$ cat src/rtl/mem_bus_arbiter.sv
// mem_bus_arbiter: shares one line-granular memory bus between two cache
// requesters (r0, r1). Round-robin arbitration on simultaneous requests,
// write/read line burst sequencing, beat relay to the granted requester and a
// memory-response timeout that aborts the transaction with an error pulse.
//
// Ports:
//   clk, reset               clock, asynchronous active-high reset
//   rN_cmd/addr/wdata        requester N command (1x = request, x1 = write),
//                            line address, current write beat
//   rN_grant/wnext           requester N owns the bus / write beat consumed
//   rN_rdata/rvalid          read beat relay (rdata is 0 when rvalid is 0)
//   rN_done/err              one-cycle completion pulse / timeout abort flag
//   mem_cmd/addr/wdata       memory-side command, line address, write beat
//   mem_rdata/resp           memory read beat, memory response
//   busy                     arbiter not idle
//   dbg_state_o              current FSM state (debug observation)
//
// Handshake: a requester raises cmd[1] and holds cmd/addr until it sees its
// done pulse, then drops cmd the cycle after. Requests are only sampled in
// IDLE. During a write burst wdata is consumed every cycle wnext is high and
// the next beat must be presented on the following cycle. Read beats are
// delivered on every cycle rvalid is high, without backpressure.
module mem_bus_arbiter #(
  parameter int LINE_WORDS = 8,
  parameter int TIMEOUT    = 64
) (
  input  logic        clk,
  input  logic        reset,
  input  logic [1:0]  r0_cmd,
  input  logic [13:0] r0_addr,
  input  logic [15:0] r0_wdata,
  output logic        r0_grant,
  output logic        r0_wnext,
  output logic [15:0] r0_rdata,
  output logic        r0_rvalid,
  output logic        r0_done,
  output logic        r0_err,
  input  logic [1:0]  r1_cmd,
  input  logic [13:0] r1_addr,
  input  logic [15:0] r1_wdata,
  output logic        r1_grant,
  output logic        r1_wnext,
  output logic [15:0] r1_rdata,
  output logic        r1_rvalid,
  output logic        r1_done,
  output logic        r1_err,
  output logic [1:0]  mem_cmd,
  output logic [13:0] mem_addr,
  output logic [15:0] mem_wdata,
  input  logic [15:0] mem_rdata,
  input  logic        mem_resp,
  output logic        busy,
  output logic [2:0]  dbg_state_o
);

  localparam int BW = (LINE_WORDS > 2) ? $clog2(LINE_WORDS) : 1;
  localparam logic [BW-1:0] BEAT_LAST = BW'(LINE_WORDS - 1);
  localparam int WW = (TIMEOUT > 1) ? $clog2(TIMEOUT + 1) : 1;
  localparam logic [WW-1:0] WAIT_LAST = (TIMEOUT > 0) ? WW'(TIMEOUT - 1) : '0;
  localparam bit TO_EN = (TIMEOUT > 0);

  typedef enum logic [2:0] {
    S_IDLE     = 3'd0,
    S_WR_BURST = 3'd1,
    S_WR_WAIT  = 3'd2,
    S_RD_CMD   = 3'd3,
    S_RD_WAIT  = 3'd4,
    S_RD_BURST = 3'd5,
    S_DONE     = 3'd6
  } state_e;

  state_e          state_q, state_d;
  logic            rr_q, rr_d;      // last winner; the other side wins a tie
  logic            win_q, win_d;    // requester currently owning the bus
  logic [13:0]     addr_q, addr_d;
  logic [BW-1:0]   beat_q, beat_d;
  logic [WW-1:0]   wait_q, wait_d;
  logic            err_q, err_d;    // transaction was aborted by timeout

  logic            req0, req1, pick, pick_wr;
  logic [13:0]     pick_addr;

  always_ff @(posedge clk or posedge reset) begin
    if (reset) begin
      state_q <= S_IDLE;
      rr_q    <= 1'b1;
      win_q   <= 1'b0;
      addr_q  <= '0;
      beat_q  <= '0;
      wait_q  <= '0;
      err_q   <= 1'b0;
    end else begin
      state_q <= state_d;
      rr_q    <= rr_d;
      win_q   <= win_d;
      addr_q  <= addr_d;
      beat_q  <= beat_d;
      wait_q  <= wait_d;
      err_q   <= err_d;
    end
  end

  always_comb begin
    req0      = r0_cmd[1];
    req1      = r1_cmd[1];
    pick      = (req0 && req1) ? ~rr_q : req1;
    pick_wr   = pick ? r1_cmd[0] : r0_cmd[0];
    pick_addr = pick ? r1_addr : r0_addr;

    state_d = state_q;
    rr_d    = rr_q;
    win_d   = win_q;
    addr_d  = addr_q;
    beat_d  = beat_q;
    wait_d  = wait_q;
    err_d   = err_q;

    case (state_q)
      S_IDLE: begin
        err_d  = 1'b0;
        beat_d = '0;
        if (req0 || req1) begin
          win_d   = pick;
          addr_d  = pick_addr;
          state_d = pick_wr ? S_WR_BURST : S_RD_CMD;
        end
      end
      S_WR_BURST: begin
        if (beat_q == BEAT_LAST) begin
          state_d = S_WR_WAIT;
          wait_d  = '0;
          beat_d  = '0;
        end else begin
          beat_d = beat_q + BW'(1);
        end
      end
      S_WR_WAIT: begin
        if (mem_resp) begin
          state_d = S_DONE;
        end else if (TO_EN && (wait_q == WAIT_LAST)) begin
          state_d = S_DONE;
          err_d   = 1'b1;
        end else begin
          wait_d = wait_q + WW'(1);
        end
      end
      S_RD_CMD: begin
        state_d = S_RD_WAIT;
        wait_d  = '0;
      end
      S_RD_WAIT: begin
        // The response cycle itself carries beat 0, so the burst that
        // follows only needs LINE_WORDS-1 more beats.
        if (mem_resp) begin
          state_d = S_RD_BURST;
          beat_d  = BW'(1);
        end else if (TO_EN && (wait_q == WAIT_LAST)) begin
          state_d = S_DONE;
          err_d   = 1'b1;
        end else begin
          wait_d = wait_q + WW'(1);
        end
      end
      S_RD_BURST: begin
        if (beat_q == BEAT_LAST) begin
          state_d = S_DONE;
        end else begin
          beat_d = beat_q + BW'(1);
        end
      end
      S_DONE: begin
        state_d = S_IDLE;
      end
      default: begin
        state_d = S_IDLE;
      end
    endcase

    if ((state_d == S_DONE) && (state_q != S_DONE)) begin
      rr_d = win_q;
    end
  end

  logic wr_phase, rd_beat, is_done;

  assign wr_phase = (state_q == S_WR_BURST);
  assign rd_beat  = ((state_q == S_RD_WAIT) && mem_resp) || (state_q == S_RD_BURST);
  assign is_done  = (state_q == S_DONE);
  assign busy     = (state_q != S_IDLE);

  assign mem_cmd   = wr_phase ? 2'b11 : ((state_q == S_RD_CMD) ? 2'b10 : 2'b00);
  assign mem_addr  = (wr_phase || (state_q == S_RD_CMD)) ? addr_q : '0;
  assign mem_wdata = wr_phase ? (win_q ? r1_wdata : r0_wdata) : '0;

  assign r0_grant  = busy && !win_q;
  assign r0_wnext  = wr_phase && !win_q;
  assign r0_rvalid = rd_beat && !win_q;
  assign r0_rdata  = r0_rvalid ? mem_rdata : '0;
  assign r0_done   = is_done && !win_q;
  assign r0_err    = is_done && err_q && !win_q;

  assign r1_grant  = busy && win_q;
  assign r1_wnext  = wr_phase && win_q;
  assign r1_rvalid = rd_beat && win_q;
  assign r1_rdata  = r1_rvalid ? mem_rdata : '0;
  assign r1_done   = is_done && win_q;
  assign r1_err    = is_done && err_q && win_q;

  assign dbg_state_o = state_q;

endmodule

$ cat config.mk
export PLATFORM = ihp-sg13g2
export DESIGN_NAME = mem_bus_arbiter
export DESIGN_NICKNAME = d
export VERILOG_FILES = /design/src/rtl/mem_bus_arbiter.sv
export SDC_FILE = /design/constraint.sdc
export NUM_CORES = 1
export LEC_CHECK = 0
export BUFFER_PORTS_ARGS = -buffer_cell sg13g2_buf_1
export CORE_MARGIN = 24
export CORE_UTILIZATION = 42
export DETAILED_ROUTE_END_ITERATION = 12
export PLACE_DENSITY = 0.78
export SLEW_MARGIN = 0
export SYNTH_ARGS = -nofsm -noshare
export SYNTH_HDL_FRONTEND = slang
export SYNTH_SLANG_ARGS = --single-unit
$ cat constraint.sdc
create_clock -name clk -period 1.6 [get_ports clk]
set_clock_uncertainty 0.05 [all_clocks]
set_input_delay 0.08 -clock clk [delete_from_list [all_inputs] [get_ports clk]]
set_output_delay 0.08 -clock clk [all_outputs]
set_load 0.005 [all_outputs]
==> results of run 1 <==
==> sequential cells by signal, summed over array words and instances, names as in the netlist <==
signal and flops:
rr_q 1, dbg_state_o 3, err_q 1, wait_q 7, win_q 1, addr_q 14
beat_q 3
==> Yosys cell counts <==
library cell  number  area, um^2
nand3b_1           4        50.8
a21o_1             2        25.4
or2_1              3        27.2
nor4_2             2        43.5
or2_2              2        21.8
buf_1              8        58.1
nand3_1            4        36.3
mux2_1            31         562
dfrbpq_1          30        1470
inv_2              1        7.26
a221oi_1           1        14.5
buf_4              5        72.6
nand2_2            2        21.8
and2_1            66         599
nand4_1            1        10.9
inv_4              1        10.9
o21ai_1           13         118
nand2b_1           2        18.1
and3_1             1        12.7
inv_1             16        87.1
nor2_2             1        10.9
buf_2              2        18.1
a21oi_1           26         236
nor2b_1            3        27.2
nor3_1             3        27.2
nand2_1           10        72.6
nor4_1             1        10.9
a22oi_1            5        54.2
nor2_1            30         218
==> layout make-up <==
| cell class | count | area, um^2 |
|---|---|---|
| Clock buffer | 9 | 131 |
| Clock inverter | 2 | 10.9 |
| Inverter | 18 | 105 |
| Fill cell | 510 | 3470 |
| Multi-Input combinational cell | 213 | 2220 |
| Sequential cell | 30 | 1470 |
| Timing Repair Buffer | 186 | 1350 |
==> worst reg2reg max path, stage by stage (launching register included) <==
cell and delay, ns:
dfrbpq_1 0.24, buf_1 0.12, nor2_1 0.09, a21oi_1 0.08
or2_1 0.11, a221oi_1 0.42, a21oi_1 0.14
==> kinds of logic (layout without fill, tap and decap cells) <==
logic type,Yosys count,in the layout,share of synthesized area [%]
DFF,30,30,37.3
and+or+nand+nor,135,135,30.7
muxes,31,31,14.3
AOI/OAI and AO/OA,47,47,11.4
buffers and inverters,33,215,6.44
==> metrics by stage <==
stage | hold WS, ns | instances | setup WS [ns] | cell area [um^2]
final | 0.0925 | 458 | 0.190 | 5290
after global routing | 0.0768 | 458 | 0.0639 | 5290
after CTS | 0.0852 | 458 | 0.219 | 5290
after detailed placement | 0.206 | 447 | 0.222 | 5150
after global placement | 0.206 | 447 | 0.277 | 5150
after floorplan | 0.168 | 276 | 0.518 | 3940
==> power breakdown <==
group / internal (mW) / switching, mW
Sequential: 1.48 / 0.166
Clock: 0.209 / 0.187
Combinational: 0.854 / 0.971
Total: 2.55 / 1.32
==> per-layer routing <==
layer   share of wire, %  track usage (%)  up-vias
Metal2                52             18.5     1046
Metal3                47             12.7       37
Metal1                 -                -     1300
Metal5                 0                0        -
Metal4               1.1                0        0
==> worst min-delay path by stage <==
stage / startpoint / endpoint / slack (ns) / cells after the start
after floorplan: mem_rdata[0] / r0_rdata[0] / 0.17 / 1
after global placement: wait_q[6] / wait_q[6] / 0.21 / 2
after detailed placement: wait_q[6] / wait_q[6] / 0.21 / 2
after CTS: r0_addr[7] / addr_q[7] / 0.09 / 3
after global routing: r0_addr[7] / addr_q[7] / 0.08 / 3
final: r0_addr[7] / addr_q[7] / 0.09 / 3
==> impl_metrics.tcl, run 1 <==
set metrics [dict create \
    antenna_found_initial 0 \
    maxCapViolCount 0 \
    taps 0 \
    powerDensity_nw_per_um2 732 \
    track_usage_pct 7.65 \
    endpoint "wait_q[6]" \
    cp.depth 6 \
    reg2reg_to "wait_q[6]" \
    layout_common_cells "buf_1 (185), and2_1 (66), mux2_1 (31)" \
    p_total_mw 3.87 \
    cts_resized 0 \
    synth_nets 359 \
    rsz0062_at_grt "false" \
    drv_fanout 0 \
    max_stage_delay_ns 0.42 \
    final-hold-violation-count 0 \
    core.rowCount 24 \
    grt_pass1_vias 2465 \
    report.final.slew_viol_count 0 \
    min_path_type "input port to flop" \
    worstSetupPathType "flop to flop" \
    synth_cells 276 \
    vias 2383 \
    drt_iter0_drc 112 \
    grt_pass1_wl_um 17700 \
    cpMostUsedCell "a21oi_1" \
    syn_area_per_cell_um2 14.3 \
    grt.overflow.total 0 \
    clkSlewWorstSetupHoldPaths_ns 0.04 \
    core-area_um2 8750 \
    antennaDiodeCount 0 \
    numCtsBuffers 9 \
    synthToLayoutAreaGrowth_pct 34.1 \
    yosysUniqueCellTypes 29 \
    dr.pass1.iters 4 \
    clk_latency_ns 0.22 \
    io_buffers 160 \
    drive_above_1_share_pct 4.15 \
    worstMarginPinSlew_ns 0.486 \
    utilization_pct 60.4 \
    wl_um 12000 \
    period_needed_ns 1.41 \
    wl_metal2_um 6230 \
    start_util_pct 45.0 \
    grt_max_degree 9 \
    yosysWarnings 1 \
    ys_seq_area_share_pct 37.3 \
    gp_congestion 0.648 \
    wl_per_cell_um 26.1 \
    cts_max_level 3 \
    final_common_cell "buf_1" \
    endpoint_kind "flop" \
    cts_sinks 30 \
    leakagePower_nw 237 \
    required_ns 1.63 \
    clock-root-buffer "buf_4" \
    setup_viol 0 \
    die_area_um2 21000 \
    fmax_mhz 709 \
    ctsHoldBuffers 0 \
    outcome "complete, no violations" \
    dr_wl_metal4_um 135 \
    dp_hpwl_um 10500 \
    ys_ff_latch 30 \
    rr_startpoint "dbg_state_o[0]" \
    tritoncts "built" \
    cp_slowest_cell "a221oi_1" \
    r2r.worst_path.cells 6 \
    syn_area_um2 3940 \
    cp-startpoint "dbg_state_o[0]" \
    start_kind "flop" \
    maxSlewHeadroom_pct 80.6 \
    antenna_left 0 \
    fin_tns_setup_ns 0 \
    die_x_um 145 \
    ff2ff_setup_slack_ns 0.19 \
    cp_cell_sequence "buf_1 -> nor2_1 -> a21oi_1 -> or2_1 -> a221oi_1 -> a21oi_1" \
    wl_metal3_um 5590 \
    viasPerCell 5.20 \
    fin_crit_sh_pct 88.2 \
    ios 161 \
    ir_drop_mv 8.23 \
    post-cts-setup-buffer-count 0 \
    crit_arrival_ns 1.44 \
    fin_nets 541 \
    critPathMaxFanout 8 \
    post-route-drc-count 0 \
    cp_num_buf_inv 1 \
    max-clock-path-buffers 2 \
    cp_top_family "compound AO/OA/AOI/OAI gates" \
    die_y_um 145 \
]
(Power assumes the default switching activity.)
==> run 2, diff against run 1 <==
- ABC_AREA: unset -> 1
- PLACE_DENSITY: 0.78 -> 0.79
==> run 2 against run 1 <==
  * Global-route usage grew 0.37 points
  * Die area is 2.9% lower
  * Sequential share of layout area shrank 0.56 points
  * Clock power down 3%
  * Combinational power fell by 8%
  * First-iteration DRC count up 28%
  * Critical path depth rose by 2
  * Hold slack worse by 0.079 ns
  * Core utilization increased by 2.5 points
==> impl_metrics.tcl, run 2 <==
set metrics [dict create \
    largest_reg_flops 14 \
    clk_latency_ns 0.22 \
    syn_area_um2 3770 \
    cp_cell_sequence "inv_4 -> nor2_2 -> inv_2 -> nor3_2 -> buf_1 -> nand2_1 -> o21ai_1 -> buf_1" \
    setup_viol 0 \
    report.final.slew_viol_count 0 \
    die_area_um2 20400 \
    cts_max_level 3 \
    drive_above_1_share_pct 4.78 \
    synth_top_cell_by_area "dfrbpq_1" \
    syn_area_per_cell_um2 11.6 \
    rsz0062_at_grt "false" \
    fmax_mhz 704 \
    maxSlewHeadroom_pct 87.5 \
    gp_congestion 0.595 \
    antenna_found_initial 0 \
    antennaDiodeCount 0 \
    place_ws_ns 0.287 \
    max_stage_delay_ns 0.24 \
    synth_comb_area_leader "simple AND/OR/NAND/NOR gates" \
    dr.pass1.iters 4 \
    period_needed_ns 1.42 \
    synth_nets 409 \
    ys_seq_area_share_pct 38.9 \
    powerDensity_nw_per_um2 675 \
    synthFlopType "dfrbpq_1" \
    synth_xor_xnor_area_share_pct 0 \
    wl_per_cell_um 23.5 \
    r2r.worst_path.cells 7 \
    maxCapViolCount 0 \
    start_util_pct 44.0 \
    fillCellCount 455 \
    required_ns 1.47 \
    worstSetupPathType "flop to primary output" \
    final_common_cell "buf_1" \
    fin_nets 606 \
    cp_top_family "buffers and inverters" \
    antenna_left 0 \
    yosysTopAreaCellShare_pct 38.9 \
    start_kind "flop" \
    core.rowCount 24 \
    yosys-top-cells-area "dfrbpq_1 (39%), nor2_1 (13%), nand2_1 (10%), inv_1 (10%), o21ai_1 (6.3%)" \
    post-route-drc-count 0 \
    die_x_um 143 \
    io_buffers 160 \
    synth_compound_area_share_pct 16.7 \
    outcome "complete, no violations" \
    dp_hpwl_um 10500 \
    grt_pass1_wl_um 17700 \
    cp.depth 8 \
    core-area_um2 8580 \
    taps 0 \
    wl_um 12300 \
    grt_pass1_vias 2580 \
    top_regs "addr_q (14), wait_q (7)" \
    max-clock-path-buffers 2 \
    synthTopCellsByCount "inv_1 (69), nor2_1 (66), nand2_1 (54)" \
    vias 2659 \
    synthSimpleGateAreaFrac_pct 29.8 \
    layout_common_cells "buf_1 (181), inv_1 (70), nor2_1 (66)" \
    grt.overflow.total 0 \
    yosysMostFrequentCell "inv_1" \
    fin_tns_setup_ns 0 \
    synthToLayoutAreaGrowth_pct 43.0 \
    cp_slowest_cell "dfrbpq_1" \
    synth_cells 326 \
    synthMuxAreaShare_pct 0.481 \
    fin_crit_sh_pct 88.7 \
    numCtsBuffers 9 \
    cts_sinks 30 \
    layout_setup_ws_ns 0.180 \
    final-hold-violation-count 0 \
    clock-root-buffer "buf_4" \
    critPathMaxFanout 7 \
    min_path_type "input port to flop" \
    min_path_cells 3 \
    post-cts-setup-buffer-count 0 \
    clkSlewWorstSetupHoldPaths_ns 0.04 \
    cp_num_buf_inv 4 \
    ios 161 \
    endpoint_kind "primary output" \
    yosysUniqueCellTypes 24 \
    track_usage_pct 8.01 \
    leakagePower_nw 230 \
    regMostFlops "addr_q" \
    cpMostUsedCell "buf_1" \
    drv_fanout 0 \
    tritoncts "built" \
    drt_iter0_drc 143 \
    ys_ff_latch 30 \
    yosysWarnings 1 \
    crit_arrival_ns 1.29 \
    viasPerCell 5.08 \
    die_y_um 143 \
    worstMarginPinSlew_ns 0.313 \
    grt_max_degree 9 \
    ir_drop_mv 6.70 \
]
run 2: cell types whose count changed after synthesis, moves of 4 or more:
cell / change
buf_4: -4
nand2_1: +44
inv_1: +53
nor2_1: +36
mux2_1: -30
and2_1: -66
a22oi_1: +10
o21ai_1: +13
nand3b_1: -4
run 2: logic make-up (layout without fill, tap and decap cells):
| logic type | count (synthesis) | count (layout) |
|---|---|---|
| flops | 30 | 30 |
| simple gates | 143 | 143 |
| compound gates | 66 | 66 |
| mux | 1 | 1 |
| buf+inv | 86 | 283 |
run 2: path summary, 6_finish.rpt:
check | from | end | slack, ns
max | dbg_state_o[0] | mem_wdata[4] | 0.18
min | r0_addr[0] | addr_q[0] | 0.01
max reg2reg | wait_q[0] | wait_q[5] | 0.28
min reg2reg | beat_q[1] | beat_q[1] | 0.24
max in group asynchronous | reset | err_q | 1.00
min in group asynchronous | reset | addr_q[0] | 0.14
run 2: area by class of cell:
class / count / area, um^2 / area share, %
clock buffer: 9 / 131 / 2.42
multi-input combinational: 210 / 1780 / 32.9
timing repair buffer: 200 / 1600 / 29.7
sequential: 30 / 1470 / 27.2
inverter: 72 / 406 / 7.53
clock inverter: 2 / 10.9 / 0.202
run 2: worst min-delay path, stage by stage:
cell and delay [ns]:
buf_1 0.05, a21oi_1 0.06, a22oi_1 0.05
run 2: repair_timing:
action                                  4_1_cts  5_1_grt
endpoints found under the setup margin        0       21
gates resized for setup                       0        4
hold endpoints to repair                     14        2
hold buffers                                 14        2
run 2: power by group:
group          switching [mW]  total (mW)  internal [mW]
sequential              0.128        1.58           1.45
clock                   0.174       0.383          0.209
combinational            1.06        1.68          0.627
run 2: metal layers:
layer / wire, um / track usage [%] / part of all wire [%] / vias to the layer above
Metal1: - / - / - / 1427
Metal5: 10 / 0 / 0.081 / -
Metal4: 314 / 0 / 2.6 / 2
Metal3: 6520 / 14.5 / 53 / 82
Metal2: 5440 / 17.8 / 44 / 1148
run 2: through the flow:
| stage | cells | hold WS, ns | cell area [um^2] | util (%) | total power [mW] |
|---|---|---|---|---|---|
| 2_1_floorplan | 326 | 0.138 | 3770 | - | 2.54 |
| 3_3_place_gp | 496 | 0.201 | 4980 | 58.1 | 3.18 |
| 5_1_grt | 523 | 0.00282 | 5400 | 62.9 | 3.94 |
| 4_1_cts | 521 | 0.00534 | 5350 | 62.4 | 3.64 |
| 3_5_place_dp | 496 | 0.203 | 4980 | 58.1 | 3.23 |
| 6_report | 523 | 0.0139 | 5400 | 62.9 | 3.64 |
==> run 3, diff against run 2 <==
- PLACE_DENSITY: 0.79 -> unset
- PLACE_DENSITY_LB_ADDON: unset -> 0.08
==> run 3 against run 2 <==
  * Non-clock buffer count down 3
  * Hold slack improved by 0.00086 ns
  * Cell count decreased by 0.57%
  * Sequential power barely moved
  * Sequential share of layout area grew 0.21 points
  * Flip-flop and latch count did not move
  * Clock-buffer cell count is the same
  * Critical endpoint is now mem_addr[6]
  * Largest cell class unchanged
==> impl_metrics.tcl, run 3 (same netlist as run 2, synthesis figures left out) <==
set metrics [dict create \
    required_ns 1.47 \
    clkSlewWorstSetupHoldPaths_ns 0.04 \
    io_buffers 160 \
    post-route-drc-count 0 \
    taps 0 \
    use_metal4_pct 0 \
    top_regs "addr_q (14), wait_q (7)" \
    regMostFlops "addr_q" \
    track_usage_pct 7.82 \
    vias 2583 \
    numCtsBuffers 9 \
    core-area_um2 8580 \
    clock-root-buffer "buf_4" \
    clk_latency_ns 0.21 \
    p_total_mw 3.60 \
    top_usage_layer "Metal2" \
    synthToLayoutAreaGrowth_pct 41.9 \
    setup_viol 0 \
    drt_iter0_drc 133 \
    pwr-share-seq_pct 43.6 \
    p_switching_mw 1.32 \
    ir_drop_mv 7.65 \
    ios 161 \
    stdcell_area_um2 5350 \
    report.final.slew_viol_count 0 \
    metal3_usage_pct 14.4 \
    critPathMaxFanout 8 \
    cts_sinks 30 \
    layout_common_cells "buf_1 (181), inv_1 (70), nor2_1 (66)" \
    die_area_um2 20400 \
    cts_max_level 3 \
    maxSlewHeadroom_pct 87.5 \
    leakagePower_nw 225 \
    grt_use_metal2_pct 17.1 \
    whs_ns 0.0148 \
    grt_max_degree 9 \
    fmax_mhz 706 \
    place_area_um2 4980 \
    fin_nets 603 \
    worstMarginPinSlew_ns 0.312 \
    ff2ff_setup_slack_ns 0.30 \
    grt.overflow.total 0 \
    multi_input_area_um2 1780 \
    drv_fanout 0 \
    final-hold-violation-count 0 \
    grt_pass1_vias 2624 \
    grt_pass1_wl_um 17600 \
    gp_congestion 0.601 \
    place_ws_ns 0.236 \
    wl_um 11800 \
    start_kind "flop" \
    die_y_um 143 \
    viasPerCell 4.97 \
    dp_hpwl_um 10100 \
    combPwrFrac_pct 45.8 \
    die_x_um 143 \
    outcome "complete, no violations" \
    max-clock-path-buffers 2 \
    antenna_found_initial 0 \
    clkPwrFrac_pct 10.6 \
    antenna_left 0 \
    antennaDiodeCount 0 \
    endpoint_kind "primary output" \
    fin_tns_setup_ns 0 \
    layout_setup_ws_ns 0.184 \
    fillCellCount 490 \
    p_sw_share_pct 36.6 \
    p_int_mw 2.28 \
    final_common_cell "buf_1" \
    core.rowCount 24 \
    register_area_um2 1470 \
    maxCapViolCount 0 \
    worstSetupPathType "flop to primary output" \
    tritoncts "built" \
    wl_per_cell_um 22.7 \
    post-cts-setup-buffer-count 0 \
    min_path_type "input port to flop" \
    start_util_pct 44.0 \
    fin_crit_sh_pct 88.5 \
    powerDensity_nw_per_um2 672 \
    crit_arrival_ns 1.29 \
    largest_reg_flops 14 \
    period_needed_ns 1.42 \
    rsz0062_at_grt "false" \
    dr.pass1.iters 4 \
    drive_above_1_share_pct 4.62 \
]
-- run 3: cell count changes in the layout (fill, tap and decap cells not counted), sizes merged --
cell	before	now
dlygate4sd3	16	14
buf	193	192
-- run 3: power by group through the flow --
stage	Combinational [mW]	Clock [mW]	Sequential (mW)
finish	1.65	0.380	1.57
global route	1.90	0.421	1.60
CTS	1.66	0.391	1.57
detailed placement	1.63	0	1.58
global placement	1.62	0	1.58
floorplan	0.993	0	1.55
-- run 3: final cells by class --
cell class                      instances  share of cell area (%)
Timing Repair Buffer                  197                    29.1
Inverter                               72                    7.59
Clock inverter                          2                   0.203
Sequential cell                        30                    27.4
Multi-Input combinational cell        210                    33.2
Clock buffer                            9                    2.44
-- run 3: path summary, 6_finish.rpt --
| path | startpoint | cells past startpoint | endpoint |
|---|---|---|---|
| worst max-delay path | dbg_state_o[2] | 6 | mem_addr[6] |
| worst min-delay path | r0_addr[6] | 3 | addr_q[6] |
| worst max register to register | dbg_state_o[1] | 9 | wait_q[1] |
| worst min register to register | beat_q[1] | 2 | beat_q[1] |
| max in group asynchronous | reset | 4 | addr_q[11] |
| min in group asynchronous | reset | 2 | wait_q[2] |
-- run 3: per-layer routing --
metal | vias to the layer above | part of all wire [%] | routed length (um)
Metal5 | - | 0 | 0
Metal4 | 0 | 1.7 | 197
Metal3 | 43 | 54 | 6390
Metal2 | 1120 | 44 | 5200
Metal1 | 1420 | - | -
-- run 3: stage by stage --
step | std cells | util, %
after floorplan | 326 | -
after global placement | 495 | 58.0
after detailed placement | 495 | 58.0
after CTS | 520 | 62.4
after global routing | 520 | 62.4
final | 520 | 62.4
-- run 3: timing repair --
item                                   CTS  global route
setup endpoints to repair                2            19
resized for setup                        1             2
hold buffers                            14             0
endpoints found under the hold margin   14             0
-- run 3: worst max-delay path, stage by stage (launching register included) --
cell      delay [ns]
dfrbpq_1        0.27
nor2_2          0.11
inv_2           0.10
buf_1           0.19
buf_1           0.22
nor2_1          0.08
buf_1           0.09
